### config.mk
export PLATFORM = ihp-sg13g2
export DESIGN_NAME = uart_rx
export DESIGN_NICKNAME = d
export VERILOG_FILES = /design/src/rtl/uart_rx.sv
export SDC_FILE = /design/constraint.sdc
export NUM_CORES = 1
export LEC_CHECK = 0
export ABC_AREA = 1
export BUFFER_PORTS_ARGS = -buffer_cell sg13g2_buf_2
export CAP_MARGIN = 20
export CELL_PAD_IN_SITES_DETAIL_PLACEMENT = 1
export CELL_PAD_IN_SITES_GLOBAL_PLACEMENT = 2
export CORE_UTILIZATION = 40
export DETAILED_ROUTE_END_ITERATION = 6
export HOLD_SLACK_MARGIN = 0.12
export PLACE_DENSITY = 0.85
export SETUP_SLACK_MARGIN = 0.02
export SYNTH_ARGS = -nofsm -noshare
export SYNTH_HDL_FRONTEND = slang
export SYNTH_SLANG_ARGS = --single-unit
### constraint.sdc
create_clock -name clk -period 7 [get_ports clk]
set_input_delay 1.05 -clock clk [delete_from_list [all_inputs] [get_ports clk]]
set_output_delay 1.05 -clock clk [all_outputs]
set_load 0.05 [all_outputs]
### src/rtl/uart_rx.sv
// UART serial receiver: 2-flop synchroniser, frame FSM, read-data/status outputs for the CSR block.
// Define UART_RX_MAJORITY_EN for 2-of-3 majority sampling around each nominal sample cycle.
module uart_rx #(
  parameter int DATA_WIDTH    = 32,
  parameter int MIN_DATA_BITS = 5,
  parameter int MAX_DATA_BITS = 9
) (
  input  logic                  clk,
  input  logic                  rst_n,
  input  logic                  rx_i,
  input  logic [DATA_WIDTH-1:0] baud_rate_i,
  input  logic [3:0]            data_bits_i,
  input  logic                  parity_en_i,
  input  logic                  odd_parity_i,
  input  logic                  read_ack_i,
  output logic [DATA_WIDTH-1:0] data_o,
  output logic                  data_valid_o,
  output logic                  parity_error_o,
  output logic                  data_bits_error_o,
  output logic                  busy_o
);

  typedef enum logic [2:0] {
    S_IDLE, S_START, S_DATA, S_PARITY, S_STOP, S_WAIT_IDLE
  } state_e;

  localparam logic [3:0]            MIN_DB   = 4'(MIN_DATA_BITS);
  localparam logic [3:0]            MAX_DB   = 4'(MAX_DATA_BITS);
  localparam logic [DATA_WIDTH-1:0] MIN_P    = DATA_WIDTH'(4);
  localparam logic [DATA_WIDTH-1:0] ONE      = DATA_WIDTH'(1);

  state_e                   state_q, state_d;
  logic                     sync1_q, sync2_q, prev_q;
  logic [DATA_WIDTH-1:0]    cnt_q, cnt_d;
  logic [DATA_WIDTH-1:0]    period_q, period_d;
  logic [3:0]               nbits_q, nbits_d;
  logic                     pe_q, pe_d, odd_q, odd_d;
  logic [3:0]               bit_cnt_q, bit_cnt_d;
  logic [MAX_DATA_BITS-1:0] shreg_q, shreg_d;
  logic                     frame_perr_q, frame_perr_d;
  logic [DATA_WIDTH-1:0]    data_q, data_d;
  logic                     valid_q, valid_d, perr_q, perr_d;

  logic                     sample;
  logic [DATA_WIDTH-1:0]    period_eff;
  logic [DATA_WIDTH-1:0]    start_load;

`ifdef UART_RX_MAJORITY_EN
  // hist_q[0] is the line one cycle ago, hist_q[1] two cycles ago; decision lands at nominal +1
  logic [1:0] hist_q;
  assign sample     = (hist_q[1] & hist_q[0]) | (hist_q[1] & sync2_q) | (hist_q[0] & sync2_q);
  assign start_load = period_eff >> 1;
`else
  assign sample     = sync2_q;
  assign start_load = (period_eff >> 1) - ONE;
`endif

  assign period_eff        = (baud_rate_i < MIN_P) ? MIN_P : baud_rate_i;
  assign data_bits_error_o = (data_bits_i < MIN_DB) || (data_bits_i > MAX_DB);

  always_comb begin
    state_d      = state_q;
    cnt_d        = cnt_q;
    period_d     = period_q;
    nbits_d      = nbits_q;
    pe_d         = pe_q;
    odd_d        = odd_q;
    bit_cnt_d    = bit_cnt_q;
    shreg_d      = shreg_q;
    frame_perr_d = frame_perr_q;
    data_d       = data_q;
    valid_d      = valid_q;
    perr_d       = perr_q;

    if (read_ack_i) begin
      valid_d = 1'b0;
      perr_d  = 1'b0;
    end

    case (state_q)
      S_IDLE: begin
        if (!data_bits_error_o && prev_q && !sync2_q) begin
          state_d      = S_START;
          cnt_d        = start_load;
          period_d     = period_eff;
          nbits_d      = data_bits_i;
          pe_d         = parity_en_i;
          odd_d        = odd_parity_i;
          bit_cnt_d    = 4'd0;
          shreg_d      = '0;
          frame_perr_d = 1'b0;
        end
      end
      S_START: begin
        if (cnt_q != '0) cnt_d = cnt_q - ONE;
        else if (!sample) begin
          state_d   = S_DATA;
          cnt_d     = period_q - ONE;
          bit_cnt_d = 4'd0;
        end else begin
          state_d = S_IDLE;
        end
      end
      S_DATA: begin
        if (cnt_q != '0) cnt_d = cnt_q - ONE;
        else begin
          shreg_d[bit_cnt_q] = sample;
          cnt_d              = period_q - ONE;
          if (bit_cnt_q == nbits_q - 4'd1) state_d = pe_q ? S_PARITY : S_STOP;
          else bit_cnt_d = bit_cnt_q + 4'd1;
        end
      end
      S_PARITY: begin
        if (cnt_q != '0) cnt_d = cnt_q - ONE;
        else begin
          frame_perr_d = sample ^ (^shreg_q) ^ odd_q;
          cnt_d        = period_q - ONE;
          state_d      = S_STOP;
        end
      end
      S_STOP: begin
        if (cnt_q != '0) cnt_d = cnt_q - ONE;
        else if (sample) begin
          // completion overrides a same-cycle read_ack and overwrites any unread word
          data_d  = DATA_WIDTH'(shreg_q);
          valid_d = 1'b1;
          perr_d  = pe_q & frame_perr_q;
          state_d = S_IDLE;
        end else begin
          state_d = S_WAIT_IDLE;
        end
      end
      S_WAIT_IDLE: begin
        if (sync2_q) state_d = S_IDLE;
      end
      default: state_d = S_IDLE;
    endcase
  end

  always_ff @(posedge clk or negedge rst_n) begin
    if (!rst_n) begin
      state_q      <= S_IDLE;
      sync1_q      <= 1'b1;
      sync2_q      <= 1'b1;
      prev_q       <= 1'b1;
      cnt_q        <= '0;
      period_q     <= MIN_P;
      nbits_q      <= MIN_DB;
      pe_q         <= 1'b0;
      odd_q        <= 1'b0;
      bit_cnt_q    <= 4'd0;
      shreg_q      <= '0;
      frame_perr_q <= 1'b0;
      data_q       <= '0;
      valid_q      <= 1'b0;
      perr_q       <= 1'b0;
    end else begin
      state_q      <= state_d;
      sync1_q      <= rx_i;
      sync2_q      <= sync1_q;
      prev_q       <= sync2_q;
      cnt_q        <= cnt_d;
      period_q     <= period_d;
      nbits_q      <= nbits_d;
      pe_q         <= pe_d;
      odd_q        <= odd_d;
      bit_cnt_q    <= bit_cnt_d;
      shreg_q      <= shreg_d;
      frame_perr_q <= frame_perr_d;
      data_q       <= data_d;
      valid_q      <= valid_d;
      perr_q       <= perr_d;
    end
  end

`ifdef UART_RX_MAJORITY_EN
  always_ff @(posedge clk or negedge rst_n) begin
    if (!rst_n) hist_q <= 2'b11;
    else        hist_q <= {hist_q[0], sync2_q};
  end
`endif

  assign data_o         = data_q;
  assign data_valid_o   = valid_q;
  assign parity_error_o = perr_q;
  assign busy_o         = (state_q != S_IDLE);

endmodule

* After elaboration in Yosys (flattened, before gate mapping)
Cells that the tools add are included.
** Word-level totals
- Input port bits :: 42
- Register bits :: 101
- Logic and storage cells :: 109
- Output and inout bits :: 36
** Cells by class
- Equality and inequality tests :: 17
- Magnitude comparators :: 5
- Bitwise gates (word level) :: 4
- Reductions and logical operators :: 22
- Add/sub/neg operators :: 5
- Mux-type cells :: 41
** Operators with widths (count)
- 2-to-1 mux 32 bit :: 6
- case mux 32 bit (4 select lines) :: 1
- subtractor 32 x 1 -> 32 bit, second input constant :: 2
- < comparator 32 x 3 -> 1 bit, second input constant :: 1
- nonzero test 32 bit :: 1
- subtractor 31 x 1 -> 32 bit, second input constant :: 1
- 2-to-1 mux 3 bit :: 9
- 2-to-1 mux 4 bit :: 5
- != test 2 bit, second input constant :: 10
- 2-to-1 mux 9 bit :: 2
- case mux 3 bit (6 select lines) :: 1
- case mux 9 bit (2 select lines) :: 1
- case mux 4 bit (3 select lines) :: 1
- 2-to-1 mux 1 bit :: 11
- bitwise mux 9 bit :: 1
- AND reduction 3 bit :: 3
- parity 9 bit :: 1
- AND reduction 7 bit :: 1
- equality test 3 x 2 -> 1 bit, second input constant :: 2
- equality test 3 bit, second input constant :: 2
- AND reduction 6 bit :: 1
- nonzero test 3 bit :: 2
- < comparator 4 x 5 -> 1 bit, second input constant :: 1
- adder 4 x 1 -> 4 bit, second input constant :: 1
- 22 further kinds :: 27

* Depth between registers and ports, before layout
Gate-level depths: netlist of run 1.
- Word-level depth :: 7
- Depth in mapped cells :: 21
- Mapped depth without buffers :: 20

* Worst setup path after synthesis of run 1
OpenSTA, ideal clock, no wires.
- Kind :: input to register
- Start :: input baud_rate_i[23]
- End :: register cnt_q[30]
- Arrival :: 2.704 ns
- Path slack :: 4.177 ns
- Setup time :: 0.119 ns
- Stages on the path :: 17
- Buffers on the path :: 0
- Required time :: 6.881 ns
- Cells stage by stage :: inv_1 > nand3_1 > nor2_1 > nand3_1 > nand3_1 > nor3_1 > nand3_1 > nor3_1 > nand3_1 > nor3_1 > nand3_1 > nor2_1 > nand2b_1 > nand2_1 > nand2_1 > nand2_1 > nand2_1
** Between the ends
- Cells in the longest elaborated chain, start to end :: 5
** Ends and longest elaborated chain
- from (decl) :: RTL line 11 : input logic [DATA_WIDTH-1:0] baud_rate_i,
- < comparator 32 x 3 -> 1 bit :: RTL line 58 : assign period_eff = (baud_rate_i < MIN_P) ? MIN_P : baud_rate_i;
- 2-to-1 mux 32 bit * :: RTL line 58
- subtractor 31 x 1 -> 32 bit * :: RTL line 55 : assign start_load = (period_eff >> 1) - ONE;
- 2-to-1 mux 32 bit * :: RTL line 82 : if (!data_bits_error_o && prev_q && !sync2_q) begin
- case mux 32 bit (4 select lines) * :: RTL line 80 : case (state_q)
- to (signal assigned) :: RTL line 162 : cnt_q <= cnt_d;
- to (decl) :: RTL line 34 : logic [DATA_WIDTH-1:0] cnt_q, cnt_d;
Mark *: on every way between the ends. The rest lies on a longest branch, timed or not. The select of a mux whose other input is x is not followed.
A chain may end at the register's enable or synchronous reset.

* Worst setup path in the final report of run 1
- Start :: register cnt_q[0]
- End :: register cnt_q[25]
** Between the ends
- Cells in the longest elaborated chain, start to end :: 3
- Elaborated cells on any way between the ends :: 9
- Classes of those cells :: add/sub (1); eq/ne (2); mux (4); reduce/logical (2)
** Ends and longest elaborated chain
- subtractor 32 x 1 -> 32 bit / nonzero test 32 bit (equally long branches)
- 2-to-1 mux 32 bit, or another cell as far along :: RTL line 95 : if (cnt_q != '0) cnt_d = cnt_q - ONE;
- case mux 32 bit (4 select lines) / AND reduction 4 bit (equally long branches)
Parallel ways exist; a longest one is shown, timed or not. The select of a mux whose other input is x is not followed.

==> run summary, run 1 <==
Clock root cell: buf_8
Clock skew: 0.00987 ns
Reg clk slew, reported paths: 0.03 ns
Synth Register Bits: 101
CTS tree: built
DRC Markers: 0
Critical-path top delay cell: nand3_1
Synth unique cells: 33
Pin count of the biggest net entering global routing: 17
P per Cell Area: 187 nW/um^2
Critical path class: flip-flop to flip-flop
Status: finished, violations left
Clock latency on the worst-skew pair: 0.30 ns
Clk buf depth: 2
RSZ-0062 raised after global routing: false
Antenna Diode Count: 0
Min Tclk post-route: 3.52 ns
Hold Buf Count CTS: 0
Fill cells: 2143
CP arrival: 3.69 ns
IO buf count: 54
Reg2reg start: cnt_q[0]
Initial antenna violation count: 0
CTS resizes: 0
CP startpoint: cnt_q[0]
CP Capture Type: flip-flop
Worst slew margin: 0.795
Max-slew violations: 0
Core footprint: 29300 sq um
Clock sinks: 101
Postcts setup bufs: 0
Final Wtd Congestion: 0.496
Hpwl dp: 20.1 mm
Multi-input logic area: 5810 sq um
Worst Setup Start Kind: flip-flop
Violated checks: max-fanout violations
Vias in the first global route: 6347
Final Routed Wirelength: 25.4 mm
Register area share after synthesis: 0.415
Tap cell count: 0
Cells after synthesis: 895
Worst Path Buf+Inv: 3
Final Hold Violating Endpoints: 0
Global route total overflow: 0
Die W: 208 um
Req. time, crit path: 7.17 ns
CP Cell Sequence: nor2_2 > nand2_2 > nor2_2 > nand2_2 > nor2_2 > nand3_1 > nor3_2 > nand3_1 > nor3_2 > nand3_1 > nor3_2 > nand3_1 > nor2_1 > nor2_1 > buf_1 > buf_1 > buf_1 > nand2_1 > nor2_1 > a21oi_1
Post-Layout Cell Count: 992
Vias per cell: 5.85
F_max: 284 MHz
Share of post-route cells with drive strength above 1: 0.102
MaxCap Viol Count: 0
Setup Viol. Count Final: 0
Tcrit/Tclk final: 0.502
Post-Syn Area: 11900 sq um
DRT antenna net count: 0
Worst vdd ir: 0.0123 V
Leakage: 972 nW
# IOs: 78
Yosys warns: 1
Routed wire per std cell: 25.6 um
Critical path's largest stage delay: 0.40 ns
Drt pass-1 iters: 4
Die area: 43100 sq um
Mean post-synth cell area: 13.3 sq um
Die height: 208 um
Max-fanout violation count: 1
DR vias: 5803
Layout Nets: 1025
Worst Path Max Fanout: 8
Num CTS Buffers: 17
Min-delay src: sync1_q
Initial DRC Count: 219
Initial core utilization: 0.407
Gr usage total: 0.0804
Cell Rows: 45
Setup_tns: 0 ns
CP most frequent cell: nand3_1
Area grow syn2layout: 10.5%
FF+latch area: 4950 sq um
Family with the most delay on the worst path: simple AND/OR/NAND/NOR gates
First-pass GRT wire length: 40.3 mm
# placed instances: 964
Hold Path Class: flip-flop to flip-flop
Least-Margin Pin Slew: 0.515 ns
Htree depth: 4
## cell type report
| cell class | count | share of cell area |
|---|---|---|
| clock buffers | 17 | 0.0568 |
| clock inverters | 11 | 0.00454 |
| inverters | 107 | 0.0457 |
| multi-input cells | 630 | 0.441 |
| flip-flops and latches | 101 | 0.375 |
| tie cells | 23 | 0.0127 |
| repair buffers | 103 | 0.0641 |
## routing by layer
layer	track usage	vias to the layer above	wire length (um)
Metal5	0	-	0
Metal3	0.138	30	12000
Metal1	-	3121	-
Metal4	0.000514	0	281
Metal2	0.188	2652	13000
## kinds of logic after synthesis
group	after synthesis	synth area share
and+or+nand+nor	384	0.262
AOI/OAI and AO/OA	181	0.142
buffers and inverters	163	0.0972
DFF	101	0.415
xor gates and xnor gates	51	0.0621
muxes	14	0.0213
other	1	0.000609
## Yosys cell counts
master	number	area, sq um
a21oi_2	1	14.5
and2_1	4	36.3
nor3_1	17	154
buf_4	7	102
nand3_1	44	399
nand3b_1	3	38.1
a221oi_1	1	14.5
nor2_2	8	87.1
a21oi_1	84	762
nand4_1	4	43.5
nor2b_1	4	36.3
buf_8	6	142
a22oi_1	19	206
inv_1	102	555
o21ai_1	75	680
nand2_1	144	1050
nor4_1	7	76.2
nand2b_2	1	14.5
nor2_1	120	871
inv_2	4	29.0
and3_1	1	12.7
buf_1	42	305
tielo	1	7.26
dfrbpq_1	101	4950
xor2_1	7	102
nand2b_1	12	109
xnor2_1	44	639
nand2_2	8	87.1
mux2_1	14	254
buf_2	1	9.07
inv_8	1	18.1
nor3_2	7	114
a21o_1	1	12.7
## power by group
| group | internal (mW) | switching (mW) |
|---|---|---|
| Combinational | 0.277 | 0.457 |
| Sequential | 1.08 | 0.115 |
| Clock | 0.347 | 0.181 |
| Total | 1.71 | 0.753 |
## cell usage in the layout (no fill, tap or decap), types with 3 or more instances in the layout
master / synthesis / layout
nand2_1: 144 / 144
nor2_1: 120 / 120
inv_1: 102 / 113
dfrbpq_1: 101 / 101
a21oi_1: 84 / 84
o21ai_1: 75 / 75
buf_2: 1 / 54
buf_1: 42 / 49
nand3_1: 44 / 44
xnor2_1: 44 / 44
tielo: 1 / 23
a22oi_1: 19 / 19
nor3_1: 17 / 17
buf_16: 0 / 16
mux2_1: 14 / 14
nand2b_1: 12 / 12
nor2_2: 8 / 8
nand2_2: 8 / 8
nor4_1: 7 / 7
nor3_2: 7 / 7
xor2_1: 7 / 7
inv_2: 4 / 4
nand4_1: 4 / 4
nor2b_1: 4 / 4
and2_1: 4 / 4
nand3b_1: 3 / 3
## sequential cells by signal, summed over array words and instances, names as in the netlist, 3 cells and up
| signal | count |
|---|---|
| cnt_q | 32 |
| state_q | 3 |
| data_o | 9 |
| nbits_q | 4 |
| period_q | 32 |
| bit_cnt_q | 4 |
| shreg_q | 9 |
## worst paths after layout
path / slack, ns / end / cells past startpoint
setup / recovery: 3.48 / cnt_q[25] / 20
hold / removal: 0.20 / sample / 0
setup reg to reg: 3.48 / cnt_q[25] / 20
hold reg to reg: 0.20 / sample / 0
max in group asynchronous: 5.17 / period_q[6] / 4
min in group asynchronous: 1.03 / cnt_q[26] / 1
## per-stage QoR
stage / setup WS (ns) / utilization / total power, mW / cell area [sq um] / hold slack (ns)
4_1_cts: 3.45 / 0.450 / 2.48 / 13200 / 0.197
6_report: 3.48 / 0.450 / 2.46 / 13200 / 0.195
5_1_grt: 3.03 / 0.450 / 2.62 / 13200 / 0.198
2_1_floorplan: 4.18 / - / 1.76 / 12100 / 0.184
3_5_place_dp: 3.32 / 0.422 / 1.94 / 12400 / 0.189
3_3_place_gp: 3.42 / 0.422 / 1.92 / 12400 / 0.186
(Power assumes the default switching activity.)
==> inputs of run 2 (changes only) <==
CORE_UTILIZATION = 37   (was 40)
PLACE_DENSITY = 0.79   (was 0.85)
clock period = 3.3 ns   (was 7 ns; I/O delays follow)
==> run summary, run 2 (same netlist as run 1, synthesis figures left out) <==
Status: finished, violations left
Violated checks: max-fanout violations
Core footprint: 31800 sq um (+8.5%)
Least-Margin Pin Slew: 0.444 ns (-0.0706 ns)
Gr usage total: 0.0795 (-0.000874)
Worst Path Max Fanout: 8 (unchanged)
Metal4 Usage GRT: 0 (-0.000514)
Final WS setup: 0.365 ns (-3.12 ns)
Tap cell count: 0 (unchanged)
Tcrit/Tclk final: 0.889 (+0.387)
Clk buf depth: 2 (unchanged)
Final Routed Wirelength: 26.5 mm (+4.6%)
F_max: 341 MHz (+20%)
Drt pass-1 iters: 4 (unchanged)
Hold path cells: 0 (unchanged)
MaxCap Viol Count: 0 (unchanged)
DRC Markers: 0 (unchanged)
Min Tclk post-route: 2.93 ns (-0.581 ns)
Max-slew violations: 0 (unchanged)
Final Wtd Congestion: 0.479 (-3.4%)
CTS tree: built
# IOs: 78 (unchanged)
Layout Nets: 1042 (+1.7%)
CP startpoint: cnt_q[0]
Worst Setup Start Kind: flip-flop
Clock skew: 0.0103 ns (+0.000454 ns)
Global route total overflow: 0 (unchanged)
Cell Rows: 47 (+4.4%)
Clock latency on the worst-skew pair: 0.31 ns (about the same)
Share of post-route cells with drive strength above 1: 0.106 (+0.00423)
Req. time, crit path: 3.49 ns (-3.68 ns)
First-pass GRT wire length: 42.1 mm (+4.5%)
P per Cell Area: 394 nW/um^2 (+110%)
Setup_tns: 0 ns (unchanged)
Initial DRC Count: 251 (+15%)
Most frequent cells in the layout: nand2_1, nor2_1, inv_1
Vias in the first global route: 6510 (+2.6%)
Leakage: 1120 nW (+16%)
Num CTS Buffers: 17 (unchanged)
Hpwl dp: 21.4 mm (+6.2%)
Fill cells: 2320 (+8.3%)
Biggest regs: cnt_q (32), period_q (32)
RSZ-0062 raised after global routing: false
Max-fanout violation count: 1 (unchanged)
Setup Viol. Count Final: 0 (unchanged)
Min-delay src: sync1_q
Worst slew margin: 0.823 (+0.0281)
CP Capture Type: flip-flop
Initial core utilization: 0.375 (-0.0319)
Initial antenna violation count: 0 (unchanged)
Place WS: 0.166 ns (-3.15 ns)
Clock sinks: 101 (unchanged)
Die W: 215 um (+3.3%)
Global routing usage on Metal3: 0.138 (about the same)
Die area: 46000 sq um (+6.7%)
Worst-case reg-to-reg path depth: 20 (unchanged)
Pin count of the biggest net entering global routing: 17 (unchanged)
Htree depth: 4 (unchanged)
Final Hold Violating Endpoints: 0 (unchanged)
Critical path class: flip-flop to flip-flop
CP arrival: 3.12 ns (-0.57 ns)
Area grow syn2layout: 11.8%
Routed wire per std cell: 26.3 um (+2.8%)
Die height: 215 um (+3.3%)
CTS resizes: 0 (unchanged)
Commonest non-fill, non-tap cell in the layout: nand2_1
Top Usage Layer GRT: Metal2
Reg2reg start: cnt_q[0]
Antenna Diode Count: 0 (unchanged)
DR vias: 5848 (+0.78%)
DRT antenna net count: 0 (unchanged)
IO buf count: 54 (unchanged)
Metal2 GRT Util: 0.184 (-0.00362)
Reg clk slew, reported paths: 0.03 ns (about the same)
Worst vdd ir: 0.00560 V (-55%)
Clock root cell: buf_8
Vias per cell: 5.80 (-0.92%)
Hold Path Class: flip-flop to flip-flop
## run 2: cell types whose count changed in the layout (fill, tap and decap cells not counted)
cell	previous run	this run
buf_1	49	60
buf_4	0	2
buf_2	54	58
## run 2: worst paths after layout
path	slack (ns)	end
worst max-delay path	0.37	cnt_q[16]
worst min-delay path	0.19	sample
worst max register to register	0.37	cnt_q[16]
worst min register to register	0.19	sample
max in group asynchronous	1.96	period_q[18]
min in group asynchronous	0.49	period_q[27]
## run 2: layer usage
layer | vias to the layer above | routed length, um
Metal1 | 3155 | -
Metal2 | 2661 | 13800
Metal3 | 30 | 12600
Metal4 | 2 | 83
Metal5 | - | 6
## run 2: repair_timing
| action | CTS | global route |
|---|---|---|
| setup buffers | 0 | 3 |
| hold buffers | 0 | 0 |
| setup endpoints to repair | 0 | 41 |
## run 2: where the power goes
group	switching, mW	internal (mW)
combinational	0.978	0.596
sequential	0.250	2.29
clock	0.394	0.737
## run 2: final cells by class
cell class / count / area (sq um) / area share
Clock buffer: 17 / 749 / 0.0562
Inverter: 107 / 602 / 0.0452
Timing Repair Buffer: 120 / 991 / 0.0743
Clock inverter: 11 / 59.9 / 0.00449
Tie cell: 23 / 167 / 0.0125
Sequential cell: 101 / 4950 / 0.371
Multi-Input combinational cell: 630 / 5810 / 0.436
## run 2: critical path, stage by stage, from the launching register on
cell,delay (ns)
dfrbpq_1,0.22
nor2_2,0.09
nand2_2,0.08
nor2_2,0.08
nand2_2,0.07
nor2_2,0.08
nand3_1,0.18
nor3_2,0.15
nand3_1,0.25
nor3_2,0.24
nand3_1,0.20
nor3_2,0.18
nand3_1,0.13
buf_4,0.11
nor2_2,0.14
nor2_2,0.14
buf_1,0.19
nand2_1,0.06
nand2_1,0.06
nor3_1,0.11
nor2_1,0.05
## run 2: through the flow
step	total power [mW]	utilization	std cells	hold slack, ns	area, sq um
6_report	5.25	0.419	1009	0.193	13300
2_1_floorplan	3.74	-	917	0.184	12100
3_5_place_dp	4.14	0.393	978	0.188	12500
5_1_grt	5.59	0.419	1009	0.197	13300
3_3_place_gp	4.11	0.393	978	0.188	12500
4_1_cts	5.28	0.418	1006	0.197	13300
==> inputs of run 3 (changes only) <==
CORE_UTILIZATION = 40   (was 37)
PLACE_DENSITY = 0.85   (was 0.79)
clock period = 3.7 ns   (was 3.3 ns; I/O delays follow)
==> run summary, run 3 (same netlist as run 1, synthesis figures left out) <==
Final Wtd Congestion: 0.497 (+3.7%)
Drt pass-1 iters: 4 (unchanged)
Layout Nets: 1030 (-1.2%)
Die height: 208 um (-3.2%)
Worst vdd ir: 0.0374 V (+570%)
Tcrit/Tclk final: 0.865 (-0.0248)
CP arrival: 3.37 ns (+0.25 ns)
CTS resizes: 0 (unchanged)
Worst Setup Start Kind: flip-flop
Min Tclk post-route: 3.20 ns (+0.264 ns)
Post-Layout Cell Count: 997 (-1.2%)
Clock skew: 0.00279 ns (-0.00753 ns)
Place WS: 0.449 ns (+0.283 ns)
Power share of the clock group: 0.215 (about the same)
Vias in the first global route: 6384 (-1.9%)
CP most frequent cell: nand3_1
MaxCap Viol Count: 0 (unchanged)
Logic gate share of total power: 0.299 (about the same)
Violated checks: max-fanout violations
Worst Path Buf+Inv: 3 (+1)
Biggest regs: cnt_q (32), period_q (32)
Clock latency on the worst-skew pair: 0.30 ns (about the same)
Share of post-route cells with drive strength above 1: 0.103 (-0.00274)
Global route total overflow: 0 (unchanged)
Clock sinks: 101 (unchanged)
Least-Margin Pin Slew: 0.482 ns (+0.0377 ns)
Initial DRC Count: 300 (+20%)
Postcts setup bufs: 0 (unchanged)
DR vias: 5864 (+0.27%)
P per Cell Area: 353 nW/um^2 (-10%)
Htree depth: 4 (unchanged)
CTS tree: built
Vias per cell: 5.88 (+1.5%)
FF+latch area: 4950 sq um (unchanged)
Fill cells: 2142 (-7.7%)
Critical-path top delay cell: nand3_1
Family with the most delay on the worst path: simple AND/OR/NAND/NOR gates
# placed instances: 969 (-0.92%)
Fin util: 0.451 (+0.0321)
Sw frac: 0.308 (-0.00123)
DRC Markers: 0 (unchanged)
Worst Path Max Fanout: 8 (unchanged)
Critical path's largest stage delay: 0.37 ns (+0.12 ns)
Die W: 208 um (-3.2%)
Switch Pwr: 1.44 mW (-11%)
R2R setup slack: 0.50 ns (+0.14 ns)
F_max: 313 MHz (-8.2%)
Reg clk slew, reported paths: 0.03 ns (about the same)
Final WS setup: 0.501 ns (+0.136 ns)
Area grow syn2layout: 10.9%
Leakage: 972 nW (-14%)
Hold Buf Count CTS: 0 (unchanged)
Routed wire per std cell: 26.1 um (-0.55%)
Setup Viol. Count Final: 0 (unchanged)
Num CTS Buffers: 17 (unchanged)
Critical path class: flip-flop to flip-flop
Clk buf depth: 2 (unchanged)
First-pass GRT wire length: 41.4 mm (-1.6%)
Initial antenna violation count: 0 (unchanged)
Cell Rows: 45 (-4.3%)
Hpwl dp: 20.8 mm (-2.7%)
DRT antenna net count: 0 (unchanged)
IO buf count: 54 (unchanged)
RSZ-0062 raised after global routing: false
CP Cell Sequence: nor2_2 > nand2_2 > nor2_2 > nand2_2 > nor2_2 > nand3_1 > nor3_2 > nand3_1 > nor3_2 > nand3_1 > nor3_2 > nand3_1 > nor2_1 > nor2_1 > inv_8 > buf_2 > buf_1 > a21oi_1 > a22oi_1
Worst slew margin: 0.808 (-0.0150)
Max-slew violations: 0 (unchanged)
Int Pwr: 3.23 mW (-11%)
Register share of total power: 0.486 (about the same)
Final Hold Violating Endpoints: 0 (unchanged)
Die area: 43100 sq um (-6.3%)
Final Routed Wirelength: 26.1 mm (-1.7%)
Multi-input logic area: 5810 sq um (unchanged)
Setup_tns: 0 ns (unchanged)
Tap cell count: 0 (unchanged)
Max-fanout violation count: 1 (unchanged)
Core footprint: 29300 sq um (-7.8%)
Clock root cell: buf_8
Req. time, crit path: 3.87 ns (+0.38 ns)
Initial core utilization: 0.407 (+0.0319)
Gr usage total: 0.0833 (+0.00380)
Pin count of the biggest net entering global routing: 17 (unchanged)
Most frequent cells in the layout: nand2_1, nor2_1, inv_1
# IOs: 78 (unchanged)
Hold Path Class: flip-flop to flip-flop
Commonest non-fill, non-tap cell in the layout: nand2_1
CP Capture Type: flip-flop
Antenna Diode Count: 0 (unchanged)
PnR Total Power: 4.67 mW (-11%)
Status: finished, violations left
run 3: power by group through the flow:
stage / combinational (mW) / clock, mW / sequential [mW]
after floorplan: 1.13 / 0 / 2.20
after global placement: 1.37 / 0 / 2.28
after detailed placement: 1.39 / 0 / 2.28
after CTS: 1.40 / 1.02 / 2.27
after global routing: 1.59 / 1.07 / 2.30
final: 1.40 / 1.01 / 2.27
run 3: final cells by class:
cell class / count / area share
clock inverter: 11 / 0.00453
timing repair buffer: 108 / 0.0670
tie: 23 / 0.0126
sequential: 101 / 0.374
clock buffer: 17 / 0.0567
multi-input combinational: 630 / 0.439
inverter: 107 / 0.0456
run 3: worst reg2reg max path, delay by kind of cell, from the launching register on:
family | cells | stage delay [ns]
DFF | 1 | 0.22
and+or+nand+nor | 14 | 2.36
buffers and inverters | 3 | 0.34
AOI/OAI and AO/OA | 2 | 0.15
run 3: routing by layer:
layer | vias up | track usage | wire length [um]
Metal4 | 0 | 0 | 192
Metal1 | 3136 | - | -
Metal5 | - | 0 | 0
Metal3 | 32 | 0.145 | 12600
Metal2 | 2696 | 0.192 | 13200
run 3: final timing paths:
kind / start / to / depth (start not counted)
max in group asynchronous: rst_n / period_q[17] / 5
worst max-delay path: cnt_q[0] / cnt_q[9] / 19
worst min register to register: sync1_q / sample / 0
worst min-delay path: sync1_q / sample / 0
worst max register to register: cnt_q[0] / cnt_q[9] / 19
min in group asynchronous: rst_n / nbits_q[0] / 1
run 3: per-stage QoR:
stage | instance area, sq um | hold WS, ns
floorplan | 12100 | 0.184
global placement | 12400 | 0.185
finish | 13200 | 0.194
global route | 13200 | 0.198
CTS | 13200 | 0.195
detailed placement | 12400 | 0.186
